--- config.mk ---
export PLATFORM = ihp-sg13g2
export DESIGN_NAME = sap_control_sequencer_flat
export DESIGN_NICKNAME = d
export VERILOG_FILES = /design/src/rtl/sap_control_sequencer_if.sv /design/src/rtl/sap_control_sequencer.sv /design/src/flat_wrapper.sv
export SDC_FILE = /design/constraint.sdc
export NUM_CORES = 1
export LEC_CHECK = 0
export BUFFER_PORTS_ARGS = -buffer_cell sg13g2_buf_2
export CORE_AREA = 20 20 83 86
export DETAILED_ROUTE_END_ITERATION = 6
export DIE_AREA = 0 0 103 106
export GPL_ROUTABILITY_DRIVEN = 0
export GPL_TIMING_DRIVEN = 0
export PLACE_DENSITY_LB_ADDON = 0.25
export RECOVER_POWER = 100
export SYNTH_ARGS = -nofsm -noshare
export SYNTH_HDL_FRONTEND = slang
export SYNTH_SLANG_ARGS = --single-unit
--- constraint.sdc ---
create_clock -name clk -period 0.8 [get_ports clk]
set_input_delay 0.12 -clock clk [delete_from_list [all_inputs] [get_ports clk]]
set_output_delay 0.12 -clock clk [all_outputs]
set_load 0.05 [all_outputs]
--- src/rtl/sap_control_sequencer_if.sv ---
// Bus between the SAP-U sequencer and the rest of the datapath: the
// IR/flag inputs it decodes and every load/enable strobe it drives.
interface sap_control_sequencer_if #(
  parameter int STEP_W = 3,
  parameter int OPC_W  = 4
);
  // No valid/ready pairs here: start and step_pulse are levels sampled on
  // each rising clk, and every strobe is valid for the whole cycle it is high.
  logic              start;
  logic [OPC_W-1:0]  opcode;
  logic              carry_flag;
  logic              zero_flag;
  logic              step_pulse;

  logic              pc_out;
  logic              ir_out;
  logic              ram_out;
  logic              a_out;
  logic              alu_out;
  logic              mar_load;
  logic              ir_load;
  logic              a_load;
  logic              b_load;
  logic              ram_load;
  logic              out_load;
  logic              pc_load;
  logic              flag_load;
  logic              pc_inc;
  logic              alu_sub;
  logic              halted;
  logic [STEP_W-1:0] step;
  logic [1:0]        dbg_state;

  modport master (
    output start, opcode, carry_flag, zero_flag, step_pulse,
    input  pc_out, ir_out, ram_out, a_out, alu_out,
    input  mar_load, ir_load, a_load, b_load, ram_load, out_load, pc_load,
    input  flag_load, pc_inc, alu_sub, halted, step, dbg_state
  );

  modport slave (
    input  start, opcode, carry_flag, zero_flag, step_pulse,
    output pc_out, ir_out, ram_out, a_out, alu_out,
    output mar_load, ir_load, a_load, b_load, ram_load, out_load, pc_load,
    output flag_load, pc_inc, alu_sub, halted, step, dbg_state
  );
endinterface

--- src/rtl/sap_control_sequencer.sv ---
// SAP-U microcode sequencer: T-state counter plus opcode/flag decode into strobes.
// Optional macro SAP_SEQ_SINGLE_STEP_EN: advance only on step_pulse, gate loads with it.
module sap_control_sequencer #(
  parameter int STEP_W = 3,
  parameter int OPC_W  = 4
) (
  input  logic                    clk,
  input  logic                    reset,
  sap_control_sequencer_if.slave  bus
);

  typedef enum logic [1:0] {
    ST_IDLE   = 2'd0,
    ST_RUN    = 2'd1,
    ST_HALTED = 2'd2
  } state_t;

  localparam logic [STEP_W-1:0] T0 = STEP_W'(0);
  localparam logic [STEP_W-1:0] T1 = STEP_W'(1);
  localparam logic [STEP_W-1:0] T2 = STEP_W'(2);
  localparam logic [STEP_W-1:0] T3 = STEP_W'(3);
  localparam logic [STEP_W-1:0] T4 = STEP_W'(4);

  localparam logic [OPC_W-1:0] OP_LDA = OPC_W'(4'h1);
  localparam logic [OPC_W-1:0] OP_ADD = OPC_W'(4'h2);
  localparam logic [OPC_W-1:0] OP_SUB = OPC_W'(4'h3);
  localparam logic [OPC_W-1:0] OP_STA = OPC_W'(4'h4);
  localparam logic [OPC_W-1:0] OP_LDI = OPC_W'(4'h5);
  localparam logic [OPC_W-1:0] OP_JMP = OPC_W'(4'h6);
  localparam logic [OPC_W-1:0] OP_JC  = OPC_W'(4'h7);
  localparam logic [OPC_W-1:0] OP_JZ  = OPC_W'(4'h8);
  localparam logic [OPC_W-1:0] OP_OUT = OPC_W'(4'hE);
  localparam logic [OPC_W-1:0] OP_HLT = OPC_W'(4'hF);

  state_t            state_q;
  logic [STEP_W-1:0] step_q;
  logic [STEP_W-1:0] last_step;
  logic              advance;
  logic              ld_en;

  logic pc_out_c, ir_out_c, ram_out_c, a_out_c, alu_out_c;
  logic mar_load_c, ir_load_c, a_load_c, b_load_c, ram_load_c, out_load_c;
  logic pc_load_c, flag_load_c, pc_inc_c, alu_sub_c;

`ifdef SAP_SEQ_SINGLE_STEP_EN
  assign advance = bus.step_pulse;
  assign ld_en   = bus.step_pulse;
`else
  logic unused_step_pulse;
  assign unused_step_pulse = bus.step_pulse;
  assign advance = 1'b1;
  assign ld_en   = 1'b1;
`endif

  always_comb begin
    last_step = T2;
    if (bus.opcode == OP_ADD || bus.opcode == OP_SUB) last_step = T4;
    else if (bus.opcode == OP_LDA || bus.opcode == OP_STA) last_step = T3;
  end

  // Reset wins over start; the >= guard pulls an out-of-range step back to T0.
  always_ff @(posedge clk) begin
    if (!reset) begin
      state_q <= ST_IDLE;
      step_q  <= T0;
    end else begin
      case (state_q)
        ST_IDLE, ST_HALTED: begin
          step_q <= T0;
          if (bus.start) state_q <= ST_RUN;
        end
        ST_RUN: begin
          if (advance) begin
            if (step_q >= last_step) begin
              step_q <= T0;
              if (step_q == T2 && bus.opcode == OP_HLT) state_q <= ST_HALTED;
            end else begin
              step_q <= step_q + STEP_W'(1);
            end
          end
        end
        default: begin
          state_q <= ST_IDLE;
          step_q  <= T0;
        end
      endcase
    end
  end

  always_comb begin
    pc_out_c    = 1'b0;
    ir_out_c    = 1'b0;
    ram_out_c   = 1'b0;
    a_out_c     = 1'b0;
    alu_out_c   = 1'b0;
    mar_load_c  = 1'b0;
    ir_load_c   = 1'b0;
    a_load_c    = 1'b0;
    b_load_c    = 1'b0;
    ram_load_c  = 1'b0;
    out_load_c  = 1'b0;
    pc_load_c   = 1'b0;
    flag_load_c = 1'b0;
    pc_inc_c    = 1'b0;
    alu_sub_c   = 1'b0;
    if (state_q == ST_RUN) begin
      case (step_q)
        T0: begin pc_out_c = 1'b1; mar_load_c = 1'b1; end
        T1: begin ram_out_c = 1'b1; ir_load_c = 1'b1; pc_inc_c = 1'b1; end
        T2: begin
          case (bus.opcode)
            OP_LDA, OP_ADD, OP_SUB, OP_STA: begin ir_out_c = 1'b1; mar_load_c = 1'b1; end
            OP_LDI: begin ir_out_c = 1'b1; a_load_c = 1'b1; end
            OP_JMP: begin ir_out_c = 1'b1; pc_load_c = 1'b1; end
            OP_JC:  begin ir_out_c = bus.carry_flag; pc_load_c = bus.carry_flag; end
            OP_JZ:  begin ir_out_c = bus.zero_flag;  pc_load_c = bus.zero_flag;  end
            OP_OUT: begin a_out_c = 1'b1; out_load_c = 1'b1; end
            default: ;
          endcase
        end
        T3: begin
          case (bus.opcode)
            OP_LDA: begin ram_out_c = 1'b1; a_load_c = 1'b1; end
            OP_ADD, OP_SUB: begin ram_out_c = 1'b1; b_load_c = 1'b1; end
            OP_STA: begin a_out_c = 1'b1; ram_load_c = 1'b1; end
            default: ;
          endcase
        end
        T4: begin
          if (bus.opcode == OP_ADD || bus.opcode == OP_SUB) begin
            alu_out_c   = 1'b1;
            a_load_c    = 1'b1;
            flag_load_c = 1'b1;
            alu_sub_c   = (bus.opcode == OP_SUB);
          end
        end
        default: ;
      endcase
    end
  end

  // Bus enables and alu_sub hold while waiting; only loads/inc are gated.
  assign bus.pc_out    = pc_out_c;
  assign bus.ir_out    = ir_out_c;
  assign bus.ram_out   = ram_out_c;
  assign bus.a_out     = a_out_c;
  assign bus.alu_out   = alu_out_c;
  assign bus.alu_sub   = alu_sub_c;
  assign bus.mar_load  = mar_load_c  & ld_en;
  assign bus.ir_load   = ir_load_c   & ld_en;
  assign bus.a_load    = a_load_c    & ld_en;
  assign bus.b_load    = b_load_c    & ld_en;
  assign bus.ram_load  = ram_load_c  & ld_en;
  assign bus.out_load  = out_load_c  & ld_en;
  assign bus.pc_load   = pc_load_c   & ld_en;
  assign bus.flag_load = flag_load_c & ld_en;
  assign bus.pc_inc    = pc_inc_c    & ld_en;
  assign bus.halted    = (state_q == ST_HALTED);
  assign bus.step      = step_q;
  assign bus.dbg_state = state_q;

endmodule

--- src/flat_wrapper.sv ---
// flat-port wrapper written by rule: the top's interface ports become plain ports
module sap_control_sequencer_flat 
#(
  parameter int STEP_W = 3,
  parameter int OPC_W  = 4
)
  (clk, reset, bus_start, bus_opcode, bus_carry_flag, bus_zero_flag, bus_step_pulse, bus_pc_out, bus_ir_out, bus_ram_out, bus_a_out, bus_alu_out, bus_mar_load, bus_ir_load, bus_a_load, bus_b_load, bus_ram_load, bus_out_load, bus_pc_load, bus_flag_load, bus_pc_inc, bus_alu_sub, bus_halted, bus_step, bus_dbg_state);
  sap_control_sequencer_if #(.STEP_W(STEP_W), .OPC_W(OPC_W)) bus_i ();
  input  logic clk;
  input  logic reset;
  input wire logic [$bits(bus_i.start)-1:0] bus_start;
  input wire logic [$bits(bus_i.opcode)-1:0] bus_opcode;
  input wire logic [$bits(bus_i.carry_flag)-1:0] bus_carry_flag;
  input wire logic [$bits(bus_i.zero_flag)-1:0] bus_zero_flag;
  input wire logic [$bits(bus_i.step_pulse)-1:0] bus_step_pulse;
  output wire logic [$bits(bus_i.pc_out)-1:0] bus_pc_out;
  output wire logic [$bits(bus_i.ir_out)-1:0] bus_ir_out;
  output wire logic [$bits(bus_i.ram_out)-1:0] bus_ram_out;
  output wire logic [$bits(bus_i.a_out)-1:0] bus_a_out;
  output wire logic [$bits(bus_i.alu_out)-1:0] bus_alu_out;
  output wire logic [$bits(bus_i.mar_load)-1:0] bus_mar_load;
  output wire logic [$bits(bus_i.ir_load)-1:0] bus_ir_load;
  output wire logic [$bits(bus_i.a_load)-1:0] bus_a_load;
  output wire logic [$bits(bus_i.b_load)-1:0] bus_b_load;
  output wire logic [$bits(bus_i.ram_load)-1:0] bus_ram_load;
  output wire logic [$bits(bus_i.out_load)-1:0] bus_out_load;
  output wire logic [$bits(bus_i.pc_load)-1:0] bus_pc_load;
  output wire logic [$bits(bus_i.flag_load)-1:0] bus_flag_load;
  output wire logic [$bits(bus_i.pc_inc)-1:0] bus_pc_inc;
  output wire logic [$bits(bus_i.alu_sub)-1:0] bus_alu_sub;
  output wire logic [$bits(bus_i.halted)-1:0] bus_halted;
  output wire logic [$bits(bus_i.step)-1:0] bus_step;
  output wire logic [$bits(bus_i.dbg_state)-1:0] bus_dbg_state;
  assign bus_i.start = bus_start;
  assign bus_i.opcode = bus_opcode;
  assign bus_i.carry_flag = bus_carry_flag;
  assign bus_i.zero_flag = bus_zero_flag;
  assign bus_i.step_pulse = bus_step_pulse;
  assign bus_pc_out = bus_i.pc_out;
  assign bus_ir_out = bus_i.ir_out;
  assign bus_ram_out = bus_i.ram_out;
  assign bus_a_out = bus_i.a_out;
  assign bus_alu_out = bus_i.alu_out;
  assign bus_mar_load = bus_i.mar_load;
  assign bus_ir_load = bus_i.ir_load;
  assign bus_a_load = bus_i.a_load;
  assign bus_b_load = bus_i.b_load;
  assign bus_ram_load = bus_i.ram_load;
  assign bus_out_load = bus_i.out_load;
  assign bus_pc_load = bus_i.pc_load;
  assign bus_flag_load = bus_i.flag_load;
  assign bus_pc_inc = bus_i.pc_inc;
  assign bus_alu_sub = bus_i.alu_sub;
  assign bus_halted = bus_i.halted;
  assign bus_step = bus_i.step;
  assign bus_dbg_state = bus_i.dbg_state;
  sap_control_sequencer #(.STEP_W(STEP_W), .OPC_W(OPC_W)) u_core (.clk(clk), .reset(reset), .bus(bus_i));
endmodule
==> results of run 1 <==
-- metrics by stage --
step | cells | area (sq um) | setup WS, ps
after floorplan | 79 | 1034 | -562.6
after global placement | 108 | 1297 | -439.4
after detailed placement | 111 | 1319 | -450.8
after global routing | 139 | 1863 | -426.1
final | 139 | 1863 | -336.3
after CTS | 132 | 1773 | -348.1
-- synthesized netlist by cell type (all sizes together) --
cell    n
a21o    1
o21ai   3
a21oi   5
mux2    1
a22oi   4
or2     2
nand2b  4
nor2b   7
nor2    6
or4     1
nand2   2
and2    6
and4    1
nor4    5
buf     4
nand3   1
and3    3
xnor2   1
dfrbpq  5
tiehi   1
nand4   1
inv     7
nor3    4
-- worst max-delay path: cells and delay by family (launching register included) --
family | cells | cell delay (ps)
and+or+nand+nor | 3 | 370
buffers and inverters | 3 | 300
DFF | 1 | 210
-- sequential cells by signal, summed over array words and instances (netlist names) --
| name | cells |
|---|---|
| u_core.bus.step | 3 |
| u_core.bus.dbg_state | 2 |
-- area by class of cell --
class | instances | area, sq um
Buffer | 4 | 54.43
Clock buffer | 3 | 27.22
Clock inverter | 1 | 5.443
Fill cell | 246 | 1911
Inverter | 7 | 43.55
Multi-Input combinational cell | 58 | 684.0
Sequential cell | 5 | 250.4
Tie cell | 5 | 36.29
Timing Repair Buffer | 56 | 762.0
-- routing by layer --
metal | vias up | global-route usage (%) | share of wire [%]
Metal1 | 385 | - | -
Metal2 | 301 | 9.977 | 55
Metal3 | 7 | 5.958 | 44
Metal4 | 0 | 0 | 1.1
Metal5 | - | 0 | 0
-- how the worst min path moves through the flow --
stage	start	end	slack [ps]	cells after the start
6_report	reset	u_core.bus.dbg_state[1]	140	2
4_1_cts	reset	u_core.bus.dbg_state[1]	140	2
2_1_floorplan	reset	u_core.bus.dbg_state[1]	210	1
3_3_place_gp	reset	u_core.bus.dbg_state[1]	300	2
5_1_grt	reset	u_core.bus.dbg_state[1]	140	2
3_5_place_dp	reset	u_core.bus.dbg_state[1]	300	2
-- power groups by stage --
stage,combinational (uW),sequential (uW),clock (uW)
floorplan,97.4,372,0
global placement,158,361,0
detailed placement,163,360,0
CTS,212,354,147
global route,243,353,162
finish,225,352,147
-- timing repair --
item,CTS,global route
resized for setup,43,12
pin swaps,12,8
endpoints found under the setup margin,20,20
setup buffers,17,10
-- placed cells by master, fill, tap and decap left out, types with 2 or more instances in the layout --
| cell type | instances |
|---|---|
| inv_1 | 7 |
| nand2b_1 | 3 |
| and2_2 | 4 |
| buf_2 | 23 |
| buf_8 | 16 |
| and3_1 | 2 |
| a22oi_1 | 4 |
| nor2_2 | 2 |
| dfrbpq_1 | 2 |
| nor2b_1 | 3 |
| nor2_1 | 4 |
| and2_1 | 2 |
| tiehi | 5 |
| o21ai_1 | 3 |
| nor2b_2 | 4 |
| buf_16 | 2 |
| buf_1 | 21 |
| dfrbpq_2 | 3 |
| a21oi_1 | 4 |
| nor3_2 | 3 |
| nor4_2 | 4 |
-- kinds of logic after synthesis --
kind of cell	count (synthesis)	share of synthesized area (%)
and+or+nand+nor	43	46.59
other	1	0.8033
xor gates and xnor gates	1	1.607
DFF	5	27.11
muxes	1	2.209
AOI/OAI and AO/OA	13	14.24
buffers and inverters	11	7.431
==> metrics, run 1 <==
hold slack=141.2 ps; Sw Pwr=191.3 uW; Slew headroom=91.24%; top cell type by total area after synthesis=dfrbpq_1; Setup TNS=-4853 ps; Max Cap Viol=0; final worst setup slack=-336.3 ps; synth top area cells=dfrbpq_1 (27%), nor2b_1 (7.0%), and2_1 (6.0%), a21oi_1 (5.0%), nor2_1 (4.8%); switching share of total power=26.38%; WP data required=680 ps; Hold Violations, Final=0; HPWL after DPL=2.238 mm; sequential fraction of design power=48.6%; routed vias/inst=4.986; status=complete, but fails checks; Worst R2R Path Depth=6; Initial Util=23.94%; Post-route DRC=0; CP endpoint=bus_b_load; CP peak stage delay=210 ps; CP endpoint kind=output pin; final setup violation count=20; CP startpoint kind=register; CTS tree=done; WS Path Type=register to output pin; reg-to-reg endpoint=u_core.bus.step[1]; Synth Area per Inst=12.05 sq um; Synth warnings=1; Internal=533.5 uW; clock insertion delay at the later pin of the skew report=150 ps; synthesized flop and latch total=5; Mapped Area=903.6 sq um; Hold Buf Count CTS=0; Core Region=3774 sq um; Mapped Cells=75; final worst path period share=142.0%; Fin Clk Skew=8.506 ps; WL Metal2=1.637 mm; pwr/cell area=389.0 nW/um^2; Routed WL=2.992 mm; number of global-route vias before repair=736; Die H=106 microns; first-pass detailed-route iteration total=2; Tot Pwr=724.9 uW; Pleak=0.1352 uW; crit-path cells=buf_1 > nor2b_2 > nand3_1 > buf_1 > nor3_2 > buf_8; share of post-route cells with drive strength above 1=50.36%; Yosys cell types=25; Clock Path Buffers=2; Ports=31; Metal3 wire length=1.321 mm; Metal4 Wirelength=33 microns; Antenna Cells=0; Period minus WS final=1136 ps; Post-DRT Antenna Nets=0; clock sink count=5; pins over their fanout limit=0; Seq/Total Area, Yosys=27.11%; Combinational Power Share=31.1%; CP max FO=3; Slowest-stage cell, CP=dfrbpq_2; count of input and output buffers=29; Slew @ Worst Pin=219.6 ps; Reg2Reg Setup Slack=-150 ps; clock network fraction of total power=20.3%; initial antenna violation count=0; most used cell, CP=buf_1; Hold Crit Class=input port to register; layout net count=150; Vias=693; largest net degree at the start of global routing=9; Arr. time, crit path=1020 ps; failing checks=negative setup slack; worst reg2reg path startpoint=u_core.bus.dbg_state[0]; Peak Freq=880.0 MHz; first-pass GRT wire length=4.622 mm; Yosys top cell area share=27.11%; CP Launch Point=u_core.bus.dbg_state[0]; DIE AREA=10,920 sq um; RSZ-0062 raised after global routing=true; Area growth syn-to-layout=106.2%; row count=16; First DRT Iteration DRCs=80; Max Slew Vio Count=0; wire length per cell=21.53 microns; grt ovf=0; clk root buf=buf_2; die width=103 microns; Util after Layout=49.38%; Worst-path clk slew=40 ps; GRT Total Usage=3.834%; CTS buffer count=3; worst vdd ir=0.003581 V; tap cells=0; htree depth=1
No activity file was read; power rests on OpenSTA's default activity.
==> inputs of run 2 (changes only) <==
--- a/config.mk
+++ b/config.mk
@@ -7,6 +7,7 @@
 export LEC_CHECK = 0
 export BUFFER_PORTS_ARGS = -buffer_cell sg13g2_buf_2
 export CORE_AREA = 20 20 83 86
+export CTS_BUF_LIST = sg13g2_buf_4 sg13g2_buf_8
 export DETAILED_ROUTE_END_ITERATION = 6
 export DIE_AREA = 0 0 103 106
 export GPL_ROUTABILITY_DRIVEN = 0
==> metrics, run 2 (same netlist as run 1, synthesis figures left out) <==
worst vdd ir=0.004635 V; Slew headroom=90.95%; Pleak=0.1341 uW; tap cells=0; CTS buffer count=3; Post-DRT Antenna Nets=0; clk root buf=buf_4; first-pass GRT wire length=4.608 mm; Worst-path clk slew=30 ps; Max Cap Viol=0; WP data required=680 ps; Fin Clk Skew=0.4108 ps; Hold Violations, Final=0; fillcell total=248; wire length per cell=21.12 microns; CP startpoint kind=register; clock sink count=5; largest net degree at the start of global routing=9; Antenna Cells=0; hold slack=136.8 ps; grt ovf=0; count of input and output buffers=29; htree depth=1; initial antenna violation count=0; first-pass detailed-route iteration total=3; Hold Crit Class=input port to register; WS Path Type=register to output pin; CP max FO=3; Peak Freq=879.2 MHz; Die H=106 microns; DIE AREA=10,920 sq um; Area growth syn-to-layout=107.8%; Period minus WS final=1137 ps; CP endpoint kind=output pin; Slew @ Worst Pin=227.0 ps; RSZ-0062 raised after global routing=true; Routed WL=2.935 mm; clock insertion delay at the later pin of the skew report=160 ps; Hold Buf Count CTS=0; share of post-route cells with drive strength above 1=51.08%; GRT Total Usage=3.795%; Initial Util=23.94%; Util after Layout=49.76%; failing checks=negative setup slack; Vias=689; final setup violation count=20; Tot Pwr=783.1 uW; fin cells=139; die width=103 microns; Largest register FFs=3; Ports=31; CTS tree=done; commonest cells after routing, fill and taps aside=buf_1 (21), buf_2 (20), buf_8 (16); Arr. time, crit path=1020 ps; Max Slew Vio Count=0; Clock Path Buffers=2; HPWL after DPL=2.238 mm; layout net count=150; final worst path period share=142.2%; routed vias/inst=4.957; pwr/cell area=417.0 nW/um^2; pins over their fanout limit=0; final worst setup slack=-337.4 ps; row count=16; status=complete, but fails checks; Core Region=3774 sq um; Post-route DRC=0; number of global-route vias before repair=742; First DRT Iteration DRCs=49; dpl cells=111; commonest non-fill, non-tap cell in the layout=buf_1
run 2: worst max-delay path, cell delays in order, from the launching register on:
cell and delay (ps):
dfrbpq_2 200, buf_1 70, nor2b_2 130, nand3_1 150, buf_1 110, nor3_2 90, buf_8 120
run 2: cell type report:
| class | instances | area [sq um] | area share [%] |
|---|---|---|---|
| tie cells | 5 | 36.29 | 1.932 |
| clock inverters | 1 | 5.443 | 0.2899 |
| multi-input cells | 58 | 678.6 | 36.14 |
| inverters | 7 | 43.55 | 2.319 |
| plain buffers | 4 | 54.43 | 2.899 |
| clock buffers | 3 | 43.55 | 2.319 |
| flip-flops and latches | 5 | 254.0 | 13.53 |
| repair buffers | 56 | 762.0 | 40.58 |
run 2: worst paths after layout:
path,startpoint,end,slack (ps),cells past startpoint
setup / recovery,u_core.bus.dbg_state[0],bus_b_load,-340,6
hold / removal,reset,u_core.bus.dbg_state[1],140,2
setup reg to reg,u_core.bus.dbg_state[0],u_core.bus.step[1],-130,6
hold reg to reg,u_core.bus.dbg_state[1],u_core.bus.dbg_state[1],470,3
run 2: metal layers:
metal   routed length [microns]  vias to the layer above  part of all wire, %  global-route usage [%]
Metal5                        0                        -                    0                       0
Metal3                     1341                        4                   46                   6.090
Metal2                     1574                      300                   54                   9.609
Metal4                       20                        0                 0.68                       0
Metal1                        -                      385                    -                       -
run 2: timing repair:
item | 4_1_cts | 5_1_grt
pin swaps | 13 | 8
setup buffers | 19 | 12
resized for setup | 44 | 11
endpoints found under the setup margin | 21 | 20
run 2: power by group:
| group | total [uW] | internal (uW) | switching (uW) |
|---|---|---|---|
| Sequential | 355 | 351 | 4.41 |
| Combinational | 226 | 108 | 117 |
| Clock | 203 | 140 | 62.6 |
run 2: stage by stage:
stage / setup WS, ps / cell area, sq um / TNS (ps)
2_1_floorplan: -562.6 / 1034 / -4959
3_5_place_dp: -450.8 / 1319 / -5490
5_1_grt: -417.4 / 1878 / -6037
6_report: -337.4 / 1878 / -4797
4_1_cts: -354.9 / 1802 / -4505
3_3_place_gp: -439.4 / 1297 / -4152
==> inputs of run 3 (changes only) <==
--- a/config.mk
+++ b/config.mk
@@ -6,10 +6,10 @@
 export NUM_CORES = 1
 export LEC_CHECK = 0
 export BUFFER_PORTS_ARGS = -buffer_cell sg13g2_buf_2
-export CORE_AREA = 20 20 83 86
+export CORE_AREA = 30 30 93 96
 export CTS_BUF_LIST = sg13g2_buf_4 sg13g2_buf_8
 export DETAILED_ROUTE_END_ITERATION = 6
-export DIE_AREA = 0 0 103 106
+export DIE_AREA = 0 0 123 126
 export GPL_ROUTABILITY_DRIVEN = 0
 export GPL_TIMING_DRIVEN = 0
 export PLACE_DENSITY_LB_ADDON = 0.25
==> constraint.sdc (replaced) <==
create_clock -name clk -period 0.9 [get_ports clk]
set_input_delay 0.135 -clock clk [delete_from_list [all_inputs] [get_ports clk]]
set_output_delay 0.135 -clock clk [all_outputs]
set_load 0.05 [all_outputs]
==> metrics, run 3 (same netlist as run 1, synthesis figures left out) <==
WS Path Type=register to output pin; clk root buf=buf_4; routed vias/inst=4.814; CP max FO=4; Area growth syn-to-layout=112.9%; Post-route DRC=0; wire length per cell=22.83 microns; Peak Freq=854.2 MHz; HPWL after DPL=2.525 mm; htree depth=1; Routed WL=3.310 mm; First DRT Iteration DRCs=32; worst path bufs/invs=1; fin cells=145; Post-DRT Antenna Nets=0; CP startpoint kind=register; tap cells=0; clock insertion delay at the later pin of the skew report=160 ps; first-pass detailed-route iteration total=4; Tot Pwr=704.9 uW; first-pass GRT wire length=4.737 mm; CP Launch Point=u_core.bus.dbg_state[1]; Max Slew Vio Count=0; Clock Path Buffers=2; pins over their fanout limit=0; status=complete, but fails checks; grt ovf=0; Util after Layout=47.96%; commonest cells after routing, fill and taps aside=buf_1 (31), buf_8 (16), buf_2 (14); Period minus WS final=1171 ps; Hold Violations, Final=0; dpl cells=111; largest net degree at the start of global routing=9; Largest register FFs=3; Hold Crit Class=input port to register; hold slack=157.3 ps; Final Cell Area=1923 sq um; Die H=126 microns; CTS tree=done; Slew @ Worst Pin=225.5 ps; CP peak stage delay=230 ps; cell family with most CP delay=simple AND/OR/NAND/NOR gates; Antenna Cells=0; failing checks=negative setup slack; commonest non-fill, non-tap cell in the layout=buf_1; Vias=698; Fin Clk Skew=1.590 ps; CTS buffer count=3; DP Area=1321 sq um; die width=123 microns; DIE AREA=15,500 sq um; Hold Path Origin=reset; final setup violation count=16; final worst path period share=130.1%; row count=17; number of global-route vias before repair=727; Slowest-stage cell, CP=or4_1; share of post-route cells with drive strength above 1=44.83%; initial antenna violation count=0; Ports=31; Slew headroom=91.01%; Initial Util=22.53%; RSZ-0062 raised after global routing=true; count of input and output buffers=29; Hold Buf Count CTS=0; layout net count=156; WP data required=760 ps; Worst-path clk slew=30 ps; crit-path cells=or4_1 > nor4_2 > and2_2 > buf_8; Max Cap Viol=0; Core Region=4010 sq um; Arr. time, crit path=1040 ps; clock sink count=5; CP endpoint kind=output pin; final worst setup slack=-270.7 ps; GRT Total Usage=2.790%; worst vdd ir=0.004859 V; worst reg2reg path startpoint=u_core.bus.dbg_state[0]; Pleak=0.1457 uW; pwr/cell area=366.5 nW/um^2
==> run 3: cell count changes in the layout (fill, tap and decap cells not counted) <==
cell | previous run | this run
a21oi_1 | 4 | 3
a21oi_2 | 1 | 2
and2_1 | 2 | 3
and2_2 | 4 | 3
buf_1 | 21 | 31
buf_2 | 20 | 14
buf_4 | 4 | 6
dfrbpq_1 | 0 | 1
dfrbpq_2 | 5 | 4
nor2_1 | 4 | 5
nor2_2 | 2 | 1
==> run 3: power by group <==
part | internal [uW] | switching [uW]
registers | 311 | 4.88
logic | 101 | 106
clock network | 124 | 57.8
total | 536 | 168
==> run 3: stage by stage <==
step	setup TNS (ps)	setup WS (ps)
2_1_floorplan	-3459	-483.4
3_3_place_gp	-2729	-370.8
3_5_place_dp	-3844	-380.1
4_1_cts	-3019	-264.4
5_1_grt	-4533	-341.2
6_report	-3439	-270.7
==> run 3: layer usage <==
metal | GRT usage (%) | vias up | routed length, microns
Metal4 | 0 | 0 | 81
Metal1 | - | 397 | -
Metal2 | 6.663 | 291 | 1725
Metal3 | 4.728 | 10 | 1503
Metal5 | 0 | - | 0
==> run 3: layout make-up <==
class | instances | area [sq um]
timing repair buffer | 62 | 811.0
sequential | 5 | 252.2
fill | 266 | 2087
inverter | 7 | 43.55
clock inverter | 1 | 5.443
multi-input combinational | 58 | 678.6
tie | 5 | 36.29
clock buffer | 3 | 43.55
buffer | 4 | 52.62
==> run 3: worst paths after layout <==
check                                                to  slack, ps  cells after the start
worst max-delay path                        bus_alu_sub       -270                      4
worst min-delay path                 u_core.bus.step[0]        160                      2
worst max register to register       u_core.bus.step[1]        -20                      5
worst min register to register  u_core.bus.dbg_state[1]        450                      3
==> run 3: worst register-to-register path: cells and delay by family (launching register included) <==
kind / cells / stage delay [ps]
flops: 1 / 210
buf+inv: 2 / 170
simple gates: 3 / 420
==> run 3: repair_timing <==
action,in CTS,in global routing
gates resized for setup,46,7
gates cloned,0,0
pin swaps,14,8
setup buffers,19,17
hold endpoints to repair,0,0
setup endpoints to repair,19,20
